--- src/rtl/itlb_walker_pkg.sv ---
// Shared types and constants for the Sv39 instruction-side page table walker.
package itlb_walker_pkg;

    typedef enum logic [1:0] {
        ST_IDLE,
        ST_WALK,
        ST_DONE,
        ST_DRAIN
    } walk_state_e;

    localparam logic [3:0] SATP_MODE_BARE = 4'h0;
    localparam logic [3:0] SATP_MODE_SV39 = 4'h8;

    localparam int PTE_V       = 0;
    localparam int PTE_R       = 1;
    localparam int PTE_W       = 2;
    localparam int PTE_X       = 3;
    localparam int PTE_PPN_LSB = 10;
    localparam int PTE_PPN_MSB = 53;
    localparam int PPN_W       = PTE_PPN_MSB - PTE_PPN_LSB + 1;

    localparam logic [1:0] LEVEL_ROOT = 2'd2;

    function automatic logic [8:0] vpn_sel(input logic [63:0] va, input logic [1:0] level);
        case (level)
            2'd2:    return va[38:30];
            2'd1:    return va[29:21];
            default: return va[20:12];
        endcase
    endfunction

endpackage

--- src/rtl/itlb_walker_if.sv ---
// Translation request/response and PTE memory read signals of the walker.
interface itlb_walker_if;
    logic        tr_req;
    logic [63:0] tr_vaddr;
    logic        tr_done;
    logic [63:0] tr_paddr;
    logic        tr_fault;
    logic        mem_req;
    logic [63:0] mem_addr;
    logic        mem_ok;
    logic [63:0] mem_rdata;

    modport master (
        input  tr_req, tr_vaddr, mem_ok, mem_rdata,
        output tr_done, tr_paddr, tr_fault, mem_req, mem_addr
    );

    modport slave (
        output tr_req, tr_vaddr, mem_ok, mem_rdata,
        input  tr_done, tr_paddr, tr_fault, mem_req, mem_addr
    );
endinterface

--- src/rtl/itlb_pte_check.sv ---
// Combinational PTE classification: leaf/pointer, page fault and final physical address.
// Superpage leaves are translated only when ITLB_SUPERPAGE_EN is defined.
module itlb_pte_check
    import itlb_walker_pkg::*;
(
    input  logic [63:0] i_pte,
    input  logic [1:0]  i_level,
    input  logic [63:0] i_vaddr,
    output logic        o_is_leaf,
    output logic        o_fault,
    output logic [63:0] o_paddr
);

    logic             w_v;
    logic             w_r;
    logic             w_w;
    logic             w_x;
    logic [PPN_W-1:0] w_ppn;
    logic             w_unused;

    assign w_v      = i_pte[PTE_V];
    assign w_r      = i_pte[PTE_R];
    assign w_w      = i_pte[PTE_W];
    assign w_x      = i_pte[PTE_X];
    assign w_ppn    = i_pte[PTE_PPN_MSB:PTE_PPN_LSB];
    assign w_unused = ^{i_pte[63:54], i_pte[9:4], i_vaddr[63:12]};

    // NOTE: every output gets a default first so no path leaves one unassigned (no latch).
    always_comb begin
        o_is_leaf = w_r | w_x;
        o_fault   = 1'b0;
        o_paddr   = {8'b0, w_ppn, i_vaddr[11:0]};
        if (!w_v || (!w_r && w_w)) begin
            o_fault = 1'b1;
        end else if (!(w_r | w_x)) begin
            o_fault = (i_level == 2'd0);
        end else if (!w_x) begin
            o_fault = 1'b1;
        end else begin
            case (i_level)
                2'd0: o_fault = 1'b0;
`ifdef ITLB_SUPERPAGE_EN
                2'd1: begin
                    o_paddr = {8'b0, w_ppn[43:9], i_vaddr[20:0]};
                    o_fault = |w_ppn[8:0];
                end
                2'd2: begin
                    o_paddr = {8'b0, w_ppn[43:18], i_vaddr[29:0]};
                    o_fault = |w_ppn[17:0];
                end
`endif
                default: o_fault = 1'b1;
            endcase
        end
    end

endmodule

--- src/rtl/itlb_walker.sv ---
// Sv39 instruction TLB miss walker: three-level PTE walk with flush/drain handling.
// Optional superpage leaves at levels 1/2 via macro ITLB_SUPERPAGE_EN (in itlb_pte_check).
module itlb_walker
    import itlb_walker_pkg::*;
#(
    parameter int unsigned PTE_BYTES = 8,
    parameter logic [3:0]  SV39_MODE = SATP_MODE_SV39
) (
    input  logic          clk,
    input  logic          rst_n,
    input  logic [63:0]   satp,
    input  logic          flush,
    output logic          busy,
    itlb_walker_if.master bus
);

    walk_state_e r_state;
    logic [1:0]  r_level;
    logic [63:0] r_va;
    logic        r_mem_req;
    logic [63:0] r_mem_addr;
    logic        r_tr_done;
    logic [63:0] r_tr_paddr;
    logic        r_tr_fault;
    logic        r_busy;

    logic        w_is_leaf;
    logic        w_fault;
    logic [63:0] w_paddr;
    logic [3:0]  w_mode;
    logic        w_unused;

    assign w_mode   = satp[63:60];
    assign w_unused = ^satp[59:44];

    function automatic logic [63:0] pte_addr(input logic [PPN_W-1:0] ppn,
                                             input logic [63:0] va,
                                             input logic [1:0] level);
        return {8'b0, ppn, 12'b0} + 64'(vpn_sel(va, level)) * 64'(PTE_BYTES);
    endfunction

    itlb_pte_check u_pte_check (
        .i_pte     (bus.mem_rdata),
        .i_level   (r_level),
        .i_vaddr   (r_va),
        .o_is_leaf (w_is_leaf),
        .o_fault   (w_fault),
        .o_paddr   (w_paddr)
    );

    // NOTE: non-blocking assignments so every register samples pre-edge values.
    always_ff @(posedge clk or negedge rst_n) begin
        if (!rst_n) begin
            r_state    <= ST_IDLE;
            r_level    <= LEVEL_ROOT;
            r_va       <= '0;
            r_mem_req  <= 1'b0;
            r_mem_addr <= '0;
            r_tr_done  <= 1'b0;
            r_tr_paddr <= '0;
            r_tr_fault <= 1'b0;
            r_busy     <= 1'b0;
        end else begin
            r_tr_done <= 1'b0;
            case (r_state)
                ST_IDLE: begin
                    if (bus.tr_req && !flush) begin
                        r_busy <= 1'b1;
                        if (w_mode == SATP_MODE_BARE) begin
                            r_state    <= ST_DONE;
                            r_tr_done  <= 1'b1;
                            r_tr_paddr <= bus.tr_vaddr;
                            r_tr_fault <= 1'b0;
                        end else if (w_mode == SV39_MODE) begin
                            r_state    <= ST_WALK;
                            r_va       <= bus.tr_vaddr;
                            r_level    <= LEVEL_ROOT;
                            r_mem_req  <= 1'b1;
                            r_mem_addr <= pte_addr(satp[PPN_W-1:0], bus.tr_vaddr, LEVEL_ROOT);
                        end else begin
                            r_state    <= ST_DONE;
                            r_tr_done  <= 1'b1;
                            r_tr_paddr <= '0;
                            r_tr_fault <= 1'b1;
                        end
                    end
                end
                ST_WALK: begin
                    if (bus.mem_ok) begin
                        if (flush) begin
                            r_state   <= ST_IDLE;
                            r_mem_req <= 1'b0;
                            r_busy    <= 1'b0;
                            r_level   <= LEVEL_ROOT;
                        end else if (w_fault || w_is_leaf) begin
                            r_state    <= ST_DONE;
                            r_mem_req  <= 1'b0;
                            r_tr_done  <= 1'b1;
                            r_tr_fault <= w_fault;
                            r_tr_paddr <= w_fault ? 64'd0 : w_paddr;
                        end else begin
                            // Pointer PTE: descend one level and re-issue at the child table.
                            r_level    <= r_level - 2'd1;
                            r_mem_addr <= pte_addr(bus.mem_rdata[PTE_PPN_MSB:PTE_PPN_LSB],
                                                   r_va, r_level - 2'd1);
                        end
                    end else if (flush) begin
                        r_state <= ST_DRAIN;
                    end
                end
                ST_DONE: begin
                    r_state <= ST_IDLE;
                    r_busy  <= 1'b0;
                    r_level <= LEVEL_ROOT;
                end
                ST_DRAIN: begin
                    if (bus.mem_ok) begin
                        r_state   <= ST_IDLE;
                        r_mem_req <= 1'b0;
                        r_busy    <= 1'b0;
                        r_level   <= LEVEL_ROOT;
                    end
                end
                default: r_state <= ST_IDLE;
            endcase
        end
    end

    // A flush arriving while the result is presented cancels the pulse in that same cycle.
    assign bus.tr_done  = r_tr_done && !flush;
    assign bus.tr_paddr = r_tr_paddr;
    assign bus.tr_fault = r_tr_fault;
    assign bus.mem_req  = r_mem_req;
    assign bus.mem_addr = r_mem_addr;
    assign busy         = r_busy;

endmodule
--- src/flat_wrapper.sv ---
// flat-port wrapper written by rule: the top's interface ports become plain ports
module itlb_walker_flat import itlb_walker_pkg::*;
#(
    parameter int unsigned PTE_BYTES = 8,
    parameter logic [3:0]  SV39_MODE = SATP_MODE_SV39
)
  (clk, rst_n, satp, flush, busy, bus_tr_req, bus_tr_vaddr, bus_mem_ok, bus_mem_rdata, bus_tr_done, bus_tr_paddr, bus_tr_fault, bus_mem_req, bus_mem_addr);
  itlb_walker_if bus_i ();
  input  logic clk;
  input  logic rst_n;
  input  logic [63:0] satp;
  input  logic flush;
  output logic busy;
  input wire logic [$bits(bus_i.tr_req)-1:0] bus_tr_req;
  input wire logic [$bits(bus_i.tr_vaddr)-1:0] bus_tr_vaddr;
  input wire logic [$bits(bus_i.mem_ok)-1:0] bus_mem_ok;
  input wire logic [$bits(bus_i.mem_rdata)-1:0] bus_mem_rdata;
  output wire logic [$bits(bus_i.tr_done)-1:0] bus_tr_done;
  output wire logic [$bits(bus_i.tr_paddr)-1:0] bus_tr_paddr;
  output wire logic [$bits(bus_i.tr_fault)-1:0] bus_tr_fault;
  output wire logic [$bits(bus_i.mem_req)-1:0] bus_mem_req;
  output wire logic [$bits(bus_i.mem_addr)-1:0] bus_mem_addr;
  assign bus_i.tr_req = bus_tr_req;
  assign bus_i.tr_vaddr = bus_tr_vaddr;
  assign bus_i.mem_ok = bus_mem_ok;
  assign bus_i.mem_rdata = bus_mem_rdata;
  assign bus_tr_done = bus_i.tr_done;
  assign bus_tr_paddr = bus_i.tr_paddr;
  assign bus_tr_fault = bus_i.tr_fault;
  assign bus_mem_req = bus_i.mem_req;
  assign bus_mem_addr = bus_i.mem_addr;
  itlb_walker #(.PTE_BYTES(PTE_BYTES), .SV39_MODE(SV39_MODE)) u_core (.clk(clk), .rst_n(rst_n), .satp(satp), .flush(flush), .busy(busy), .bus(bus_i));
endmodule
--- config.mk ---
export PLATFORM = ihp-sg13g2
export DESIGN_NAME = itlb_walker_flat
export DESIGN_NICKNAME = d
export VERILOG_FILES = /design/src/rtl/itlb_walker_pkg.sv /design/src/rtl/itlb_walker_if.sv /design/src/rtl/itlb_pte_check.sv /design/src/rtl/itlb_walker.sv /design/src/flat_wrapper.sv
export SDC_FILE = /design/constraint.sdc
export NUM_CORES = 1
export LEC_CHECK = 0
export BUFFER_PORTS_ARGS = -buffer_cell sg13g2_buf_1
export CORE_MARGIN = 17
export CORE_UTILIZATION = 45
export DETAILED_ROUTE_END_ITERATION = 6
export MAX_ROUTING_LAYER = Metal4
export PLACE_DENSITY = 0.82
export SLEW_MARGIN = 20
export SYNTH_ARGS = -nofsm -noshare
export SYNTH_HDL_FRONTEND = slang
export SYNTH_HIERARCHICAL = 1
export SYNTH_SLANG_ARGS = --single-unit
--- constraint.sdc ---
create_clock -name clk -period 2.25 [get_ports clk]
set_clock_uncertainty 0.2 [all_clocks]
set_input_delay 0.5625 -clock clk [delete_from_list [all_inputs] [get_ports clk]]
set_output_delay 0.5625 -clock clk [all_outputs]
set_load 0.1 [all_outputs]
==> impl_metrics.py, run 1 <==
metrics = {
    "status": {
        "status": "finished, violations left",
        "violations": "max-fanout violations",
    },
    "place": {
        "port_buffers": 285,
        "hpwl_mm": 28.4,
        "gp_congestion": 0.693,
    },
    "layout": {
        "final_core_util_pct": 55.5,
        "n_fill_cell": 1802,
        "antenna_cells": 0,
        "areaGrowthSynthToFinish_pct": 21.2,
        "fin_nets": 1265,
        "layout-drive-gt1-share_pct": 9.63,
    },
    "hold_path": {
        "hold_path.class": "reg -> reg",
    },
    "critical_path": {
        "worst-setup-path-type": "reg -> reg",
        "worst_ep_arrival_time_ns": 2.11,
        "worst-path-max-fanout": 7,
        "critPathLaunchType": "register",
        "end_kind": "register",
        "critPathRequiredTime_ns": 2.30,
    },
    "clocking": {
        "cts_buffers": 49,
        "htree_levels": 5,
        "cts_buffer_depth": 3,
        "root_buffer": "buf_8",
        "clkLatencyLatePin_ns": 0.37,
        "path_clk_slew_ns": 0.03,
        "postCtsSetupRepairBufs": 0,
        "cts_resized": 0,
        "cts_sinks": 164,
        "cts_tree": "built",
        "holdBufCountCts": 0,
    },
    "logic_synthesis": {
        "synthCells": 731,
        "ys.warnings.count": 5,
        "synthesis.area_sq_mm": 0.0159,
        "syn_area_per_cell_sq_um": 21.8,
    },
    "floorplanning": {
        "die_w_microns": 222,
        "start_util_pct": 45.8,
        "pin_count": 329,
        "taps": 0,
        "die_h_microns": 222,
        "core.rowCount": 49,
        "die_area_sq_mm": 0.0493,
        "core_area_sq_mm": 0.0348,
    },
    "grt": {
        "grt_usage_pct": 12.9,
        "metal2_usage_pct": 23.3,
        "use_metal4_pct": 0.249,
        "antenna_found_initial": 0,
        "grt_pass1_wl_mm": 52.1,
        "grt_start_max_net_pins": 17,
        "overflow": 0,
        "top_usage_layer": "Metal2",
        "grt_pass1_vias": 7006,
        "metal3_usage_pct": 14.7,
    },
    "timing": {
        "fin_crit_ns": 2.06,
        "setup_viol": 0,
        "fmax_mhz": 485,
        "final_max_slew_viol_count": 0,
        "hold_violations": 0,
        "worst_hold_slack_ns": 0.104,
        "fanout_violations": 1,
        "period_share_pct": 91.7,
        "grt_setup_unrepaired": "no",
        "worst_slew_pin_slew_ns": 0.486,
        "maxSlewHeadroom_pct": 80.6,
    },
    "power_and_ir_drop": {
        "clkPwrFrac_pct": 30.6,
        "internal_power_w": 0.00725,
        "p_sw_w": 0.00282,
        "switching_share_pct": 28.0,
        "ir_drop_mv": 7.69,
        "leakagePower_nw": 1110,
        "powerDensity_mw_per_mm2": 522,
        "pwr-share-comb_pct": 22.0,
        "seq_power_share_pct": 47.4,
    },
    "detailed_routing": {
        "drt_iter0_drc": 366,
        "post_drt_wl_per_cell_microns": 33.2,
        "vias": 6438,
        "drtPass1Iterations": 4,
        "drc": 0,
        "wl_mm": 35.5,
        "viasPerCell": 6.02,
        "ant_nets": 0,
    },
    "run": {
        "drv_cap": 0,
    },
}
area by class of cell:
type | count | area (sq um) | share of cell area, %
Sequential cell | 164 | 8030 | 41.6
Multi-Input combinational cell | 427 | 6290 | 32.6
Timing Repair Buffer | 402 | 3280 | 17.0
Clock buffer | 49 | 1500 | 7.80
Tie cell | 19 | 138 | 0.715
Inverter | 5 | 27.2 | 0.141
Clock inverter | 4 | 21.8 | 0.113
path summary, 6_finish.rpt:
path	slack, ns	from	cells past startpoint	to
max in group asynchronous	0.98	rst_n	3	u_core/bus.tr_paddr[59]$_DFFE_PN0P_
worst max-delay path	0.19	u_core/r_level[1]$_DFFE_PN1P_	10	u_core/bus.mem_addr[16]$_DFFE_PN0P_
worst min-delay path	0.10	u_core/bus.mem_req$_DFFE_PN0P_	2	u_core/bus.mem_req$_DFFE_PN0P_
worst max register to register	0.19	u_core/r_level[1]$_DFFE_PN1P_	10	u_core/bus.mem_addr[16]$_DFFE_PN0P_
worst min register to register	0.10	u_core/bus.mem_req$_DFFE_PN0P_	2	u_core/bus.mem_req$_DFFE_PN0P_
min in group asynchronous	0.37	rst_n	1	u_core/bus.mem_addr[44]$_DFFE_PN0P_
worst max-delay path: stages (launching register included):
cell,delay [ns]
dfrbpq_1,0.25
inv_1,0.15
nor2_2,0.14
and3_1,0.15
o21ai_1,0.11
nor2_2,0.09
a22oi_1,0.10
nor4_2,0.21
buf_8,0.15
buf_1,0.20
mux2_1,0.20
power groups by stage:
| stage | logic, W | clock network (W) | registers (W) |
|---|---|---|---|
| floorplan | 0.000527 | 0 | 0.00605 |
| global placement | 0.00220 | 0 | 0.00480 |
| detailed placement | 0.00222 | 0 | 0.00481 |
| CTS | 0.00222 | 0.00311 | 0.00478 |
| global route | 0.00229 | 0.00325 | 0.00482 |
| finish | 0.00221 | 0.00308 | 0.00478 |
registers in the layout (all words and copies together) (netlist names):
signal / count
u_core/r_va: 39
u_core/r_state: 2
u_core/bus.mem_addr: 53
u_core/bus.tr_paddr: 64
u_core/bus.tr_fault: 1
u_core/busy: 1
u_core/bus.mem_req: 1
u_core/r_level: 2
u_core/r_tr_done: 1
cells in the final DEF, fill, tap and decap left out, types with 9 or more instances in the layout:
master	count
o21ai_1	26
tielo	19
buf_16	16
nand2_1	11
mux2_1	211
and3_1	66
buf_1	358
buf_8	51
dfrbpq_1	164
inv_1	9
a21o_1	66
buf_2	22
nor2_1	13
metrics by stage:
stage               cell area (sq um)  power [W]  setup TNS, ns  setup WS, ns  instances
finish                          19300     0.0101              0         0.187       1070
floorplan                       16000    0.00658              0         0.256        748
CTS                             19300     0.0101              0         0.144       1070
detailed placement              17800    0.00702          -1.10       -0.0391       1017
global route                    19300     0.0104              0      0.000888       1070
global placement                17800    0.00700         -0.402       -0.0226       1017
per-layer routing:
metal | wire length [microns] | up-vias
Metal2 | 18900 | 3005
Metal3 | 15700 | 129
Metal4 | 850 | 0
Metal1 | - | 3304
Metal5 | 0 | -
Power figures use the tool's default switching activity.
==> run 2: changes to the inputs <==
RECOVER_POWER = 25   (was default)
==> run 2 against run 1 <==
The flow still finishes with violations (max-fanout violations). Setup slack worse by 0.0013 ns. Count of clock-buffer cells in the layout unchanged. Combinational power about the same. Via count shrank 0.36%. Die area unchanged. Core utilization down 0.18 points. Maximum frequency hardly changed. Worst hold slack better by 0.0015 ns. Non-clock buffer count stayed put. Routed wire length shrank 0.37%. Clock power about the same. Flip-flop and latch count stayed put. Largest power group unchanged. Highest routed layer unchanged.
==> impl_metrics.py, run 2 (same netlist as run 1, synthesis figures left out) <==
metrics = {
    "status": {
        "status": "finished, violations left",
        "violations": "max-fanout violations",
    },
    "floorplanning": {
        "core_area_sq_mm": 0.0348,
        "taps": 0,
        "pin_count": 329,
        "die_area_sq_mm": 0.0493,
        "core.rowCount": 49,
        "start_util_pct": 45.8,
        "die_h_microns": 222,
        "die_w_microns": 222,
    },
    "critical_path": {
        "critPathMostFrequentCell": "nor2_2",
        "reg2reg_depth": 10,
        "cp_top_family": "simple AND/OR/NAND/NOR gates",
        "path_cells": "inv_1 > nor2_2 > and3_1 > o21ai_1 > nor2_2 > a22oi_1 > nor4_2 > buf_8 > buf_1 > mux2_1",
        "path_buf_inv": 3,
        "worst_ep_arrival_time_ns": 2.11,
        "critPathRequiredTime_ns": 2.30,
        "reg2reg_slack_ns": 0.19,
        "worst-setup-path-type": "reg -> reg",
        "r2r-end": "u_core/bus.mem_addr[19]$_DFFE_PN0P_",
        "crit_slowest_cell": "dfrbpq_1",
        "critPathLaunchType": "register",
        "worst-path-max-fanout": 7,
        "crit-reg2reg-launch": "u_core/r_level[1]$_DFFE_PN1P_",
        "end_kind": "register",
        "critPathMaxStageDelay_ns": 0.25,
        "cp_num_cells": 10,
    },
    "detailed_routing": {
        "top_layer": "Metal4",
        "drtPass1Iterations": 4,
        "post_drt_wl_per_cell_microns": 33.1,
        "vias": 6415,
        "ant_nets": 0,
        "drt_iter0_drc": 381,
        "wl_mm": 35.4,
        "dr_wl_metal3_mm": 15.6,
        "drc": 0,
        "viasPerCell": 6.00,
        "wl_metal2_mm": 18.6,
        "dr_wl_metal4_mm": 1.12,
    },
    "timing": {
        "setup_viol": 0,
        "fin_tns_setup_ns": 0,
        "fanout_violations": 1,
        "period_share_pct": 91.7,
        "fmax_mhz": 484,
        "worst_hold_slack_ns": 0.106,
        "worst_slew_pin_slew_ns": 0.473,
        "fin_crit_ns": 2.06,
        "maxSlewHeadroom_pct": 81.1,
        "grt_setup_unrepaired": "no",
        "final_max_slew_viol_count": 0,
        "hold_violations": 0,
    },
    "layout": {
        "largest_reg_flops": 64,
        "seq_area_sq_mm": 0.00803,
        "antenna_cells": 0,
        "final_cell_mix": "buf_1, mux2_1, dfrbpq_1",
        "final_common_cell": "buf_1",
        "areaGrowthSynthToFinish_pct": 20.8,
        "multi_input_area_sq_mm": 0.00629,
        "layout-drive-gt1-share_pct": 8.69,
        "fin_nets": 1265,
        "n_fill_cell": 1809,
        "fin_area_sq_mm": 0.0192,
    },
    "clocking": {
        "postCtsSetupRepairBufs": 0,
        "path_clk_slew_ns": 0.03,
        "cts_buffers": 49,
        "clkLatencyLatePin_ns": 0.37,
        "htree_levels": 5,
        "cts_buffer_depth": 3,
        "cts_resized": 0,
        "root_buffer": "buf_8",
        "cts_sinks": 164,
        "holdBufCountCts": 0,
        "cts_tree": "built",
    },
    "power_and_ir_drop": {
        "leakagePower_nw": 1110,
        "ir_drop_mv": 7.69,
        "powerDensity_mw_per_mm2": 523,
    },
    "place": {
        "gp_congestion": 0.693,
        "port_buffers": 285,
        "hpwl_mm": 28.4,
        "placed_cell_area_sq_mm": 0.0178,
    },
    "grt": {
        "grt_pass1_wl_mm": 52.1,
        "overflow": 0,
        "antenna_found_initial": 0,
        "grt_pass1_vias": 7006,
        "grt_usage_pct": 12.9,
        "grt_start_max_net_pins": 17,
    },
    "hold_path": {
        "min_to": "u_core/bus.mem_req$_DFFE_PN0P_",
        "hold-path-cell-count": 2,
        "holdCritStartpoint": "u_core/bus.mem_req$_DFFE_PN0P_",
        "hold_path.class": "reg -> reg",
    },
    "run": {
        "drv_cap": 0,
    },
}
run 2: changes by cell type in the layout (fill, tap and decap cells not counted):
cell | before | now
buf_1 | 358 | 368
buf_2 | 22 | 15
buf_8 | 51 | 48
run 2: report_power, final:
part | internal (W) | total (W) | switching (W)
Clock | 0.00211 | 0.00308 | 0.000964
Combinational | 0.000517 | 0.00220 | 0.00169
Sequential | 0.00461 | 0.00478 | 0.000161
run 2: routing by layer:
| layer | global-route usage [%] | up-vias |
|---|---|---|
| Metal5 | - | - |
| Metal4 | 0.249 | 0 |
| Metal3 | 14.7 | 139 |
| Metal2 | 23.3 | 2965 |
| Metal1 | - | 3311 |
run 2: final cells by class:
type                    instances  area share, %
flip-flops and latches        164           41.8
inverters                       5          0.142
clock inverters                 4          0.113
tie cells                      19          0.717
repair buffers                402           16.7
multi-input cells             427           32.7
clock buffers                  49           7.82
run 2: worst max path at each step:
stage,slack (ns),end,start
after detailed placement,-0.04,u_core/bus.tr_paddr[44]$_DFFE_PN0P_,bus_mem_rdata[1]
after global placement,-0.02,u_core/bus.tr_paddr[44]$_DFFE_PN0P_,bus_mem_rdata[1]
after floorplan,0.26,bus_tr_done,flush
after CTS,0.14,u_core/bus.mem_addr[21]$_DFFE_PN0P_,u_core/r_level[1]$_DFFE_PN1P_
after global routing,0.0009,u_core/bus.tr_paddr[44]$_DFFE_PN0P_,u_core/r_level[1]$_DFFE_PN1P_
final,0.19,u_core/bus.mem_addr[19]$_DFFE_PN0P_,u_core/r_level[1]$_DFFE_PN1P_
run 2: per-stage QoR:
stage	utilization (%)	total power, W	std cells	worst slack [ns]
2_1_floorplan	-	0.00658	748	0.256
3_3_place_gp	51.1	0.00700	1017	-0.0226
3_5_place_dp	51.1	0.00702	1017	-0.0391
4_1_cts	55.5	0.0101	1070	0.144
5_1_grt	55.3	0.0104	1070	0.000888
6_report	55.3	0.0101	1070	0.186
run 2: tightest hold or removal path, delay by kind of cell, from the launching register on:
| family | cells | cell delay, ns |
|---|---|---|
| flip-flops | 1 | 0.17 |
| AND/OR/NAND/NOR | 1 | 0.05 |
| AO/OA/AOI/OAI | 1 | 0.04 |
